<file path="src/rtl/timed_decoder.sv">
// timed_decoder: sequential 2-to-4 decoder with an input FIFO and timed output.
//
// Encoded codes {zero, Y} arrive over a valid/ready handshake and are queued
// in a small FIFO. Each queued code is shown on a registered one-hot bus W
// for HOLD_CYCLES cycles, followed by a single blank GAP cycle in which done
// pulses. A code with zero=1 is a blank slot: it takes the same time and also
// produces done, but W stays 0000.
//
// Ports:
//   Clk      in   rising-edge clock
//   Rst_n    in   asynchronous active-low reset
//   Y[1:0]   in   encoded index (00 -> W[0] ... 11 -> W[3])
//   zero     in   1 = no line active (Y ignored)
//   in_valid in   {zero,Y} valid this cycle
//   in_ready out  FIFO not full (decoded from the occupancy register)
//   W[3:0]   out  registered one-hot output or 0000
//   busy     out  registered, 1 while in HOLD or GAP
//   done     out  registered single-cycle pulse in the GAP cycle
module timed_decoder #(
  parameter int HOLD_CYCLES = 4,
  parameter int DEPTH       = 4
) (
  input  logic       Clk,
  input  logic       Rst_n,
  input  logic [1:0] Y,
  input  logic       zero,
  input  logic       in_valid,
  output logic       in_ready,
  output logic [3:0] W,
  output logic       busy,
  output logic       done
);

  localparam int CNT_W = $clog2(HOLD_CYCLES + 1);
  localparam int PTR_W = $clog2(DEPTH);
  localparam int OCC_W = $clog2(DEPTH + 1);

  localparam logic [CNT_W-1:0] CNT_LOAD = CNT_W'(HOLD_CYCLES - 1);
  localparam logic [OCC_W-1:0] OCC_FULL = OCC_W'(DEPTH);

  typedef enum logic [1:0] {
    IDLE = 2'd0,
    HOLD = 2'd1,
    GAP  = 2'd2
  } state_t;

  state_t           state_q;
  logic [CNT_W-1:0] cnt_q;
  logic [3:0]       w_q;
  logic             busy_q;
  logic             done_q;

  // FIFO storage holds {zero, Y}; contents need no reset because the
  // pointers and occupancy define which entries are live.
  logic [2:0]       mem_q [DEPTH];
  logic [PTR_W-1:0] wr_ptr_q, wr_ptr_d;
  logic [PTR_W-1:0] rd_ptr_q, rd_ptr_d;
  logic [OCC_W-1:0] occ_q, occ_d;

  logic             push;
  logic             pop;
  logic [2:0]       head;

  function automatic logic [3:0] decode(input logic [2:0] entry);
    decode = entry[2] ? 4'b0000 : (4'b0001 << entry[1:0]);
  endfunction

  // Ready depends only on the occupancy register, so a pop on the same edge
  // never lets a push into a full FIFO.
  assign in_ready = (occ_q != OCC_FULL);
  assign push     = in_valid && in_ready;
  assign pop      = (occ_q != '0) && ((state_q == IDLE) || (state_q == GAP));
  assign head     = mem_q[rd_ptr_q];

  assign W    = w_q;
  assign busy = busy_q;
  assign done = done_q;

  always_comb begin
    wr_ptr_d = wr_ptr_q;
    rd_ptr_d = rd_ptr_q;
    occ_d    = occ_q;
    // DEPTH is a power of two, so natural pointer overflow is the wrap.
    if (push) wr_ptr_d = wr_ptr_q + PTR_W'(1);
    if (pop)  rd_ptr_d = rd_ptr_q + PTR_W'(1);
    case ({push, pop})
      2'b10:   occ_d = occ_q + OCC_W'(1);
      2'b01:   occ_d = occ_q - OCC_W'(1);
      default: occ_d = occ_q;
    endcase
  end

  always_ff @(posedge Clk or negedge Rst_n) begin
    if (!Rst_n) begin
      wr_ptr_q <= '0;
      rd_ptr_q <= '0;
      occ_q    <= '0;
    end else begin
      wr_ptr_q <= wr_ptr_d;
      rd_ptr_q <= rd_ptr_d;
      occ_q    <= occ_d;
    end
  end

  always_ff @(posedge Clk) begin
    if (push) mem_q[wr_ptr_q] <= {zero, Y};
  end

  always_ff @(posedge Clk or negedge Rst_n) begin
    if (!Rst_n) begin
      state_q <= IDLE;
      cnt_q   <= '0;
      w_q     <= 4'b0000;
      busy_q  <= 1'b0;
      done_q  <= 1'b0;
    end else begin
      case (state_q)
        IDLE: begin
          done_q <= 1'b0;
          if (pop) begin
            w_q     <= decode(head);
            cnt_q   <= CNT_LOAD;
            busy_q  <= 1'b1;
            state_q <= HOLD;
          end else begin
            w_q    <= 4'b0000;
            busy_q <= 1'b0;
          end
        end
        HOLD: begin
          if (cnt_q != '0) begin
            cnt_q <= cnt_q - CNT_W'(1);
          end else begin
            w_q     <= 4'b0000;
            done_q  <= 1'b1;
            state_q <= GAP;
          end
        end
        GAP: begin
          // GAP lasts exactly one cycle; a waiting code is loaded directly
          // so back-to-back codes run at HOLD_CYCLES+1 cycles each.
          done_q <= 1'b0;
          if (pop) begin
            w_q     <= decode(head);
            cnt_q   <= CNT_LOAD;
            busy_q  <= 1'b1;
            state_q <= HOLD;
          end else begin
            w_q     <= 4'b0000;
            busy_q  <= 1'b0;
            state_q <= IDLE;
          end
        end
        default: begin
          w_q     <= 4'b0000;
          busy_q  <= 1'b0;
          done_q  <= 1'b0;
          state_q <= IDLE;
        end
      endcase
    end
  end

endmodule
</file>
<file path="config.mk">
export PLATFORM = asap7
export DESIGN_NAME = timed_decoder
export DESIGN_NICKNAME = d
export VERILOG_FILES = /design/src/rtl/timed_decoder.sv
export SDC_FILE = /design/constraint.sdc
export NUM_CORES = 1
export LEC_CHECK = 0
export BUFFER_PORTS_ARGS = -buffer_cell BUFx2_ASAP7_75t_R
export CORE_MARGIN = 2
export CORE_UTILIZATION = 25
export CORNER = BC
export CTS_CLUSTER_SIZE = 16
export DETAILED_ROUTE_END_ITERATION = 8
export PLACE_DENSITY = 0.46
export SLEW_MARGIN = 20
export SYNTH_ARGS = -nofsm -noshare
export SYNTH_HDL_FRONTEND = slang
export SYNTH_SLANG_ARGS = --single-unit
</file>
<file path="constraint.sdc">
# times in ps, capacitances in fF
create_clock -name Clk -period 198 [get_ports Clk]
set_input_delay 0 -clock Clk [delete_from_list [all_inputs] [get_ports Clk]]
set_output_delay 0 -clock Clk [all_outputs]
set_load 2 [all_outputs]
</file>
==> metrics.yaml, run 1 <==
timing:
  relSlewSlack_pct: 81.44
  tightest_slew_ps: 59.39
  fin_setup_tns_ps: 0
  skew_ps: 2.298
  fmax_mhz: 5813
  holdWs_ps: 2.835
  fin_ws_ps: 25.98
  drv_slew: 0
  period_needed_ps: 172.0
  finalSetupViolCount: 0
  grt_setup_unrepaired: "false"
  period_share_pct: 86.88
  finalHoldViolCount: 0
clock_tree:
  h-tree-depth: 2
  clock_sinks: 30
  clk_latency_ps: 36
  cts_tree: "done"
  cts_setup_buffers: 0
  cts_buffers: 5
  clk_path_buf_depth: 2
  clkTransAtPathRegs_ps: 21
  cts_root_buf: "BUFx2"
floorplan:
  core_um2: 85.26
  fp.dieW_um: 13.37
  rows: 34
  io-pin-count: 13
  start_util_pct: 25.77
  die_area_um2: 178.9
  die_h_um: 13.37
placed_design:
  dp_cells: 246
  post-place-ws_ps: 27.20
  gp_congestion: 0.5196
  portBuffers: 12
  dpl.hpwl_um: 278.5
synth:
  syn_area_um2: 21.97
  ys_ff_latch: 30
  ys_types: 33
  yosys_warnings: 1
  syn_area_per_cell_um2: 0.1436
  synth_seq_area_share_pct: 46.98
  synthCells: 153
detailed_routing:
  detail_route.drc_violations: 0
  ant_nets: 0
  wl_per_cell_um: 1.390
  drt_iter0_markers: 26
  via_per_inst: 5.045
  wl_um: 371
  firstDrtPassIters: 3
  via_count: 1347
setup_path:
  critPathMaxFanout: 7
  endpoint_kind: "flip-flop"
  startpoint_type: "flip-flop"
  worstPathRequired_ps: 223
  crit_slowest_cell: "DFFASRHQNx1"
  worstPathCellList: "AND2x4 > AO21x2 > XOR2x2 > XNOR2x1"
  max_stage_delay_ps: 63
  worstSetupPathType: "flip-flop to flip-flop"
  crit_arrival_ps: 197
global_route:
  grt_use_total_pct: 2.669
  grt_pass1_vias: 1196
  overflow: 0
  grt_pass1_wl_um: 612
  grt_max_degree: 19
final_layout:
  n_antenna_cell: 0
  num-nets-final: 204
  drive_above_1_share_pct: 33.17
  fin_util_pct: 31.21
  layout.cells.non_filler: 267
  area_delta_synth_final_pct: 21.10
run_status:
  status: "finished, final reports clean"
pwr:
  p_per_area_nw_per_um2: 49040
  vdd_drop_max_mv: 8.657
  p_leak_nw: 13.12
run:
  drv_cap: 0
min_path:
  hp-class: "input port to asynchronous set/reset pin"
-- flip-flops by register name (all words and copies together) (netlist names) --
register	count
done	1
mem_q	12
busy	1
rd_ptr_q	2
occ_q	3
cnt_q	3
W	4
state_q	2
wr_ptr_q	2
-- synthesized netlist by cell type, drive strengths merged --
cell type / n / area share (%)
AND2: 4 / 2.4
AND3: 10 / 4.0
AND4: 3 / 1.4
AO21: 17 / 6.8
AO32: 5 / 2.9
AOI21: 5 / 2.7
AOI211: 1 / 0.80
AOI22: 1 / 0.66
BUF: 7 / 4.6
DFFASRHQN: 18 / 31
DFFHQN: 12 / 16
INV: 28 / 5.8
NAND2: 10 / 4.2
NAND3: 1 / 0.73
NOR2: 7 / 2.8
OA21: 2 / 0.93
OA211: 8 / 4.2
OAI21: 1 / 0.53
OR2: 2 / 0.80
OR3: 2 / 0.80
OR5: 1 / 0.53
TIEHI: 1 / 0.20
XNOR2: 4 / 3.0
XOR2: 3 / 2.2
-- repair_timing --
item	in CTS	in global routing
setup endpoints to repair	0	0
hold buffers	12	1
endpoints found under the hold margin	31	1
gates resized for setup	0	0
-- report_power, final --
group / leakage (nW) / internal, mW / switching, mW
Combinational: 8.57 / 0.326 / 0.318
Clock: 0.641 / 0.0968 / 0.0794
Sequential: 3.91 / 0.395 / 0.0898
Total: 13.1 / 0.818 / 0.487
-- cell type report --
cell class / count / area, um^2
Timing Repair Buffer: 28 / 2.085
Tie cell: 18 / 0.7873
Tap cell: 68 / 1.983
Multi-Input combinational cell: 87 / 9.317
Inverter: 28 / 1.268
Fill cell: 452 / 58.66
Sequential cell: 30 / 10.32
Clock buffer: 8 / 0.8456
-- stage by stage --
step                      total power, mW  cell area, um^2
after global routing                1.363            26.61
after detailed placement            1.140            24.82
final                               1.305            26.61
after CTS                           1.319            26.54
after global placement              1.139            24.82
after floorplan                     1.108            22.72
-- cell families after synthesis --
logic type | count (synthesis) | share of synthesized area (%)
simple gates | 40 | 17.65
xor+xnor | 7 | 5.176
other cells | 1 | 0.1991
compound gates | 40 | 19.58
buf+inv | 35 | 10.42
flops | 30 | 46.98
-- worst paths after layout --
| path | from | endpoint | slack, ps | cells after the start |
|---|---|---|---|---|
| setup reg to reg | occ_q[1] | occ_q[0] | 26 | 4 |
| max in group asynchronous | Rst_n | W[0] | 181 | 4 |
| hold / removal | Rst_n | wr_ptr_q[1] | 3 | 4 |
| setup / recovery | occ_q[1] | occ_q[0] | 26 | 4 |
| min in group Clk | Y[1] | mem_q[0][1] | 11 | 5 |
| hold reg to reg | cnt_q[2] | cnt_q[2] | 37 | 1 |
-- placed cells by master, fill, tap and decap left out, types with 4 or more instances in the layout --
| master | n |
|---|---|
| BUFx2 | 31 |
| INVx1 | 26 |
| AO21x1 | 16 |
| DFFHQNx1 | 12 |
| AND3x1 | 10 |
| NOR2x1 | 7 |
| NAND2x1 | 9 |
| DFFASRHQNx1 | 18 |
| OA211x2 | 8 |
| TIEHIx1 | 18 |
| AO32x2 | 4 |
| AOI21x1 | 5 |
-- worst max-delay path, delay by kind of cell (launching register included) --
| family | cells | cell delay (ps) |
|---|---|---|
| simple gates | 1 | 23 |
| xor+xnor | 2 | 46 |
| flops | 1 | 63 |
| compound gates | 1 | 27 |
-- layer usage --
| metal | routed length (um) | track usage [%] | part of all wire [%] | up-vias |
|---|---|---|---|---|
| M3 | 160 | 4.458 | 43 | 40 |
| M6 | 0 | 0 | 0 | 0 |
| M2 | 182 | 6.593 | 49 | 723 |
| M5 | 8 | 0.9035 | 2.2 | 0 |
| M4 | 19 | 1.191 | 5.1 | 9 |
| M7 | 0 | 0 | 0 | - |
| M1 | - | - | - | 575 |
(Power assumes the default switching activity.)
==> run 2, diff against run 1 <==
- ABC_CLOCK_PERIOD_IN_PS: unset -> 180
- clock period: 198 -> 180 ps (I/O delays scaled with it)
==> metrics.yaml, run 2 (synthesized netlist as in run 1, its figures left out) <==
final_layout:
  area_delta_synth_final_pct: 21.96
  fill_cells: 418
  final_common_cell: "BUFx2"
  largest_reg_flops: 12
  regMostFlops: "mem_q"
  final_cell_mix: "BUFx2, INVx1, DFFASRHQNx1, TIEHIx1, AO21x1"
  drive_above_1_share_pct: 33.83
  multi_input_area_um2: 9.317
  n_antenna_cell: 0
  num-nets-final: 206
  seqCellArea_um2: 10.32
  final_area_um2: 26.80
timing:
  holdWs_ps: 1.988
  drv_slew: 0
  skew_ps: 3.554
  fin_ws_ps: 14.52
  fmax_mhz: 6043
  fin_setup_tns_ps: 0
  relSlewSlack_pct: 80.98
  finalHoldViolCount: 0
  tightest_slew_ps: 60.86
  period_needed_ps: 165.5
  period_share_pct: 91.93
  grt_setup_unrepaired: "false"
  finalSetupViolCount: 0
setup_path:
  max_stage_delay_ps: 57
  critPathMaxFanout: 7
  endpoint_kind: "flip-flop"
  worstSetupPathType: "flip-flop to flip-flop"
  worstPathRequired_ps: 204
  crit_arrival_ps: 190
  worstPathCellList: "AND2x4 > AO21x2 > XOR2x2 > XNOR2x1"
  startpoint_type: "flip-flop"
  crit_slowest_cell: "DFFASRHQNx1"
clock_tree:
  clkTransAtPathRegs_ps: 22
  cts_buffers: 5
  clock_sinks: 30
  cts_setup_buffers: 0
  ctsResizeCount: 0
  cts_hold_buffers: 12
  clk_latency_ps: 37
  cts_tree: "done"
  cts_root_buf: "BUFx2"
  h-tree-depth: 2
  clk_path_buf_depth: 2
detailed_routing:
  ant_nets: 0
  drt_iter0_markers: 30
  via_count: 1399
  wl_um: 371
  detail_route.drc_violations: 0
  via_per_inst: 5.201
  wl_m3_um: 158
  wl_m4_um: 21
  wl_m2_um: 182
  firstDrtPassIters: 2
  wl_per_cell_um: 1.379
floorplan:
  io-pin-count: 13
  rows: 34
  start_util_pct: 25.77
  die_h_um: 13.37
  die_area_um2: 178.9
  core_um2: 85.26
  fp.dieW_um: 13.37
placed_design:
  post-place-ws_ps: 15.90
  postPlaceCellArea_um2: 25.08
  gp_congestion: 0.5121
  dpl.hpwl_um: 283.3
  portBuffers: 12
global_route:
  grt_pass1_wl_um: 615
  grt_pass1_vias: 1269
  grt_use_total_pct: 2.688
  grt_max_degree: 19
  overflow: 0
pwr:
  vdd_drop_max_mv: 8.625
  p_leak_nw: 13.29
  power_mw: 1.457
  p_per_area_nw_per_um2: 54350
run_status:
  status: "finished, final reports clean"
run:
  drv_cap: 0
min_path:
  hp-class: "input port to asynchronous set/reset pin"
[run 2: per-layer routing]
metal / share of wire [%] / global-route usage, %
M7: 0 / 0
M6: 0 / 0
M5: 2.2 / 0.9487
M4: 5.7 / 1.257
M3: 43 / 4.458
M2: 49 / 6.592
[run 2: worst paths after layout]
path                                to      from  cells past startpoint  slack (ps)
setup / recovery              occ_q[0]  occ_q[0]                      4          15
hold / removal              state_q[0]     Rst_n                      4           2
setup reg to reg              occ_q[0]  occ_q[0]                      4          15
hold reg to reg               cnt_q[2]  cnt_q[2]                      1          37
max in group asynchronous         W[3]     Rst_n                      4         162
min in group Clk           mem_q[3][2]      zero                      4           3
[run 2: area by class of cell]
type | count | share of cell area, %
multi-input cells | 87 | 34.77
clock buffers | 8 | 3.156
inverters | 28 | 4.733
tie cells | 18 | 2.938
repair buffers | 30 | 8.487
flip-flops and latches | 30 | 38.52
well taps | 68 | 7.399
[run 2: per-stage QoR]
step           utilization [%]  cells
2_1_floorplan                -    170
3_3_place_gp             29.41    249
3_5_place_dp             29.41    249
4_1_cts                  31.43    269
5_1_grt                  31.43    269
6_report                 31.43    269
[run 2: critical path, delay by kind of cell, from the launching register on]
family,cells,cell delay [ps]
compound gates,1,27
xor+xnor,2,45
flops,1,57
simple gates,1,24
[run 2: power breakdown]
part | switching (mW) | internal [mW]
registers | 0.0910 | 0.434
logic | 0.362 | 0.374
clock network | 0.0886 | 0.106
total | 0.542 | 0.914
==> run 3, diff against run 2 <==
- ABC_AREA: unset -> 1
- GPL_ROUTABILITY_DRIVEN: unset -> 1
==> metrics.yaml, run 3 <==
timing:
  holdWs_ps: 1.833
  period_needed_ps: 173.3
  finalHoldViolCount: 0
  grt_setup_unrepaired: "false"
  skew_ps: 3.158
  tightest_slew_ps: 61.01
  fin_setup_tns_ps: 0
  relSlewSlack_pct: 80.93
  fmax_mhz: 5770
  period_share_pct: 96.29
  drv_slew: 0
  finalSetupViolCount: 0
floorplan:
  die_h_um: 13.57
  start_util_pct: 26.22
  core_um2: 87.25
  rows: 34
  fp.dieW_um: 13.57
  io-pin-count: 13
  die_area_um2: 184.0
pwr:
  power.internal_mw: 0.8410
  vdd_drop_max_mv: 8.863
  p_per_area_nw_per_um2: 54220
  clkPwrFrac_pct: 9.4
  switching_share_pct: 45.05
  p_switching_mw: 0.6895
  p_leak_nw: 13.29
  seqPwrFrac_pct: 34.3
  combPwrFrac_pct: 56.3
global_route:
  grt_use_total_pct: 2.691
  overflow: 0
  grt_pass1_vias: 1372
  grt_max_degree: 19
  grt_pass1_wl_um: 630
clock_tree:
  cts_buffers: 5
  clk_path_buf_depth: 2
  h-tree-depth: 2
  cts_tree: "done"
  clk_latency_ps: 37
  clkTransAtPathRegs_ps: 22
  cts_root_buf: "BUFx2"
  clock_sinks: 30
final_layout:
  regMostFlops: "mem_q"
  area_delta_synth_final_pct: 23.39
  seqCellArea_um2: 10.32
  n_antenna_cell: 0
  num-nets-final: 223
  fill_cells: 441
  largest_reg_flops: 12
  final_cell_mix: "INVx1, BUFx2, OAI21x1"
  multi_input_area_um2: 10.92
  drive_above_1_share_pct: 25.23
setup_path:
  worstSetupPathType: "flip-flop to flip-flop"
  r2r_slack_ps: 7
  rr_startpoint: "occ_q[0]"
  cp-endpoint: "occ_q[1]"
  startpoint_type: "flip-flop"
  rr_worst_depth: 6
  worstPathRequired_ps: 206
  startpoint: "occ_q[0]"
  timing.rr.end: "occ_q[1]"
  critPathMaxFanout: 5
  crit_arrival_ps: 199
  endpoint_kind: "flip-flop"
run_status:
  status: "finished, final reports clean"
run:
  drv_cap: 0
detailed_routing:
  ant_nets: 0
  wl_m4_um: 16
  wl_per_cell_um: 1.297
  dr.max_layer_used: "M5"
  wl_m3_um: 166
  via_count: 1426
  firstDrtPassIters: 2
  detail_route.drc_violations: 0
  wl_m2_um: 174
  drt_iter0_markers: 14
  via_per_inst: 4.986
  wl_um: 371
synth:
  synthTopCellsByCount: "INVx1, OAI21x1, NAND2x1"
  synth_async_sr_flop_share_pct: 60.00
  syn_area_per_cell_um2: 0.1370
  synth_ff_type: "DFFASRHQNx1"
  ys_ff_latch: 30
  yosys-top-cells-area: "DFFASRHQNx1, DFFHQNx1, OAI21x1"
  yosys_warnings: 1
  synth_seq_area_share_pct: 45.12
  synthCells: 167
  yosysTopAreaCell: "DFFASRHQNx1"
  ys_types: 19
  yosysMostFrequentCell: "INVx1"
  syn_area_um2: 22.88
  synth_top_area_share_pct: 29.83
placed_design:
  dpl.hpwl_um: 290.4
  gp_congestion: 0.5187
  portBuffers: 12
min_path:
  hp-class: "input port to asynchronous set/reset pin"
==> run 3: changes by cell type after synthesis, sizes merged, moves of 3 or more <==
cell   before  now
AND3       10    1
AO21       17   13
AOI21       5   10
XNOR2       4    1
BUF         7    4
OAI21       1   23
AND4        3    0
AO32        5    0
NOR2        7   21
NAND2      10   27
OA211       8    0
==> run 3: what timing repair did <==
action,CTS,global route
resized for setup,0,0
hold endpoints to repair,31,0
endpoints found under the setup margin,2,0
hold buffers,10,0
setup buffers,1,0
==> run 3: power by group through the flow <==
stage	Sequential (mW)	Clock [mW]	Combinational (mW)
after CTS	0.526	0.149	0.874
after global placement	0.536	0	0.862
after global routing	0.534	0.156	0.914
final	0.525	0.145	0.862
after floorplan	0.526	0	0.753
after detailed placement	0.535	0	0.861
==> run 3: metrics by stage <==
| step | area (um^2) | power [mW] | setup WS [ps] | std cells | util (%) |
|---|---|---|---|---|---|
| final | 28.23 | 1.531 | 6.678 | 286 | 32.35 |
| after CTS | 28.23 | 1.549 | 6.526 | 286 | 32.35 |
| after floorplan | 23.62 | 1.280 | 6.234 | 184 | - |
| after global placement | 26.75 | 1.398 | 1.863 | 267 | 30.67 |
| after global routing | 28.23 | 1.604 | 0.3928 | 286 | 32.35 |
| after detailed placement | 26.75 | 1.396 | 0.01038 | 267 | 30.67 |
==> run 3: final cells by class <==
class                   instances  area share (%)
multi-input cells             104           38.69
flip-flops and latches         30           36.57
repair buffers                 30           8.368
well taps                      68           7.025
inverters                      28           4.442
tie cells                      18           2.789
clock buffers                   6           1.705
clock inverters                 2          0.4132
==> run 3: cell families after synthesis <==
| logic type | after synthesis | share of synthesized area, % |
|---|---|---|
| AO/OA/AOI/OAI | 47 | 22.24 |
| XOR/XNOR | 5 | 3.569 |
| buffers and inverters | 32 | 6.947 |
| flip-flops | 30 | 45.12 |
| other | 1 | 0.1912 |
| AND/OR/NAND/NOR | 52 | 21.92 |
==> run 3: how the worst min path moves through the flow <==
stage	from	end	depth (start not counted)
finish	Rst_n	busy	4
global route	Rst_n	busy	4
CTS	Rst_n	busy	4
detailed placement	Rst_n	busy	1
global placement	Rst_n	cnt_q[0]	1
floorplan	Rst_n	W[0]	0
==> run 3: critical path, cell delays in order, from the launching register on <==
cell	delay (ps)
DFFASRHQNx1	57
AND2x2	29
AOI21x1	23
NAND2x1	19
NAND2x2	16
NOR2x1	10
NOR2x1	8
==> run 3: metal layers <==
layer	vias to the layer above	global-route usage, %
M1	596	-
M2	781	6.205
M3	34	4.822
M4	15	1.130
M5	0	1.068
M6	0	0
M7	-	0
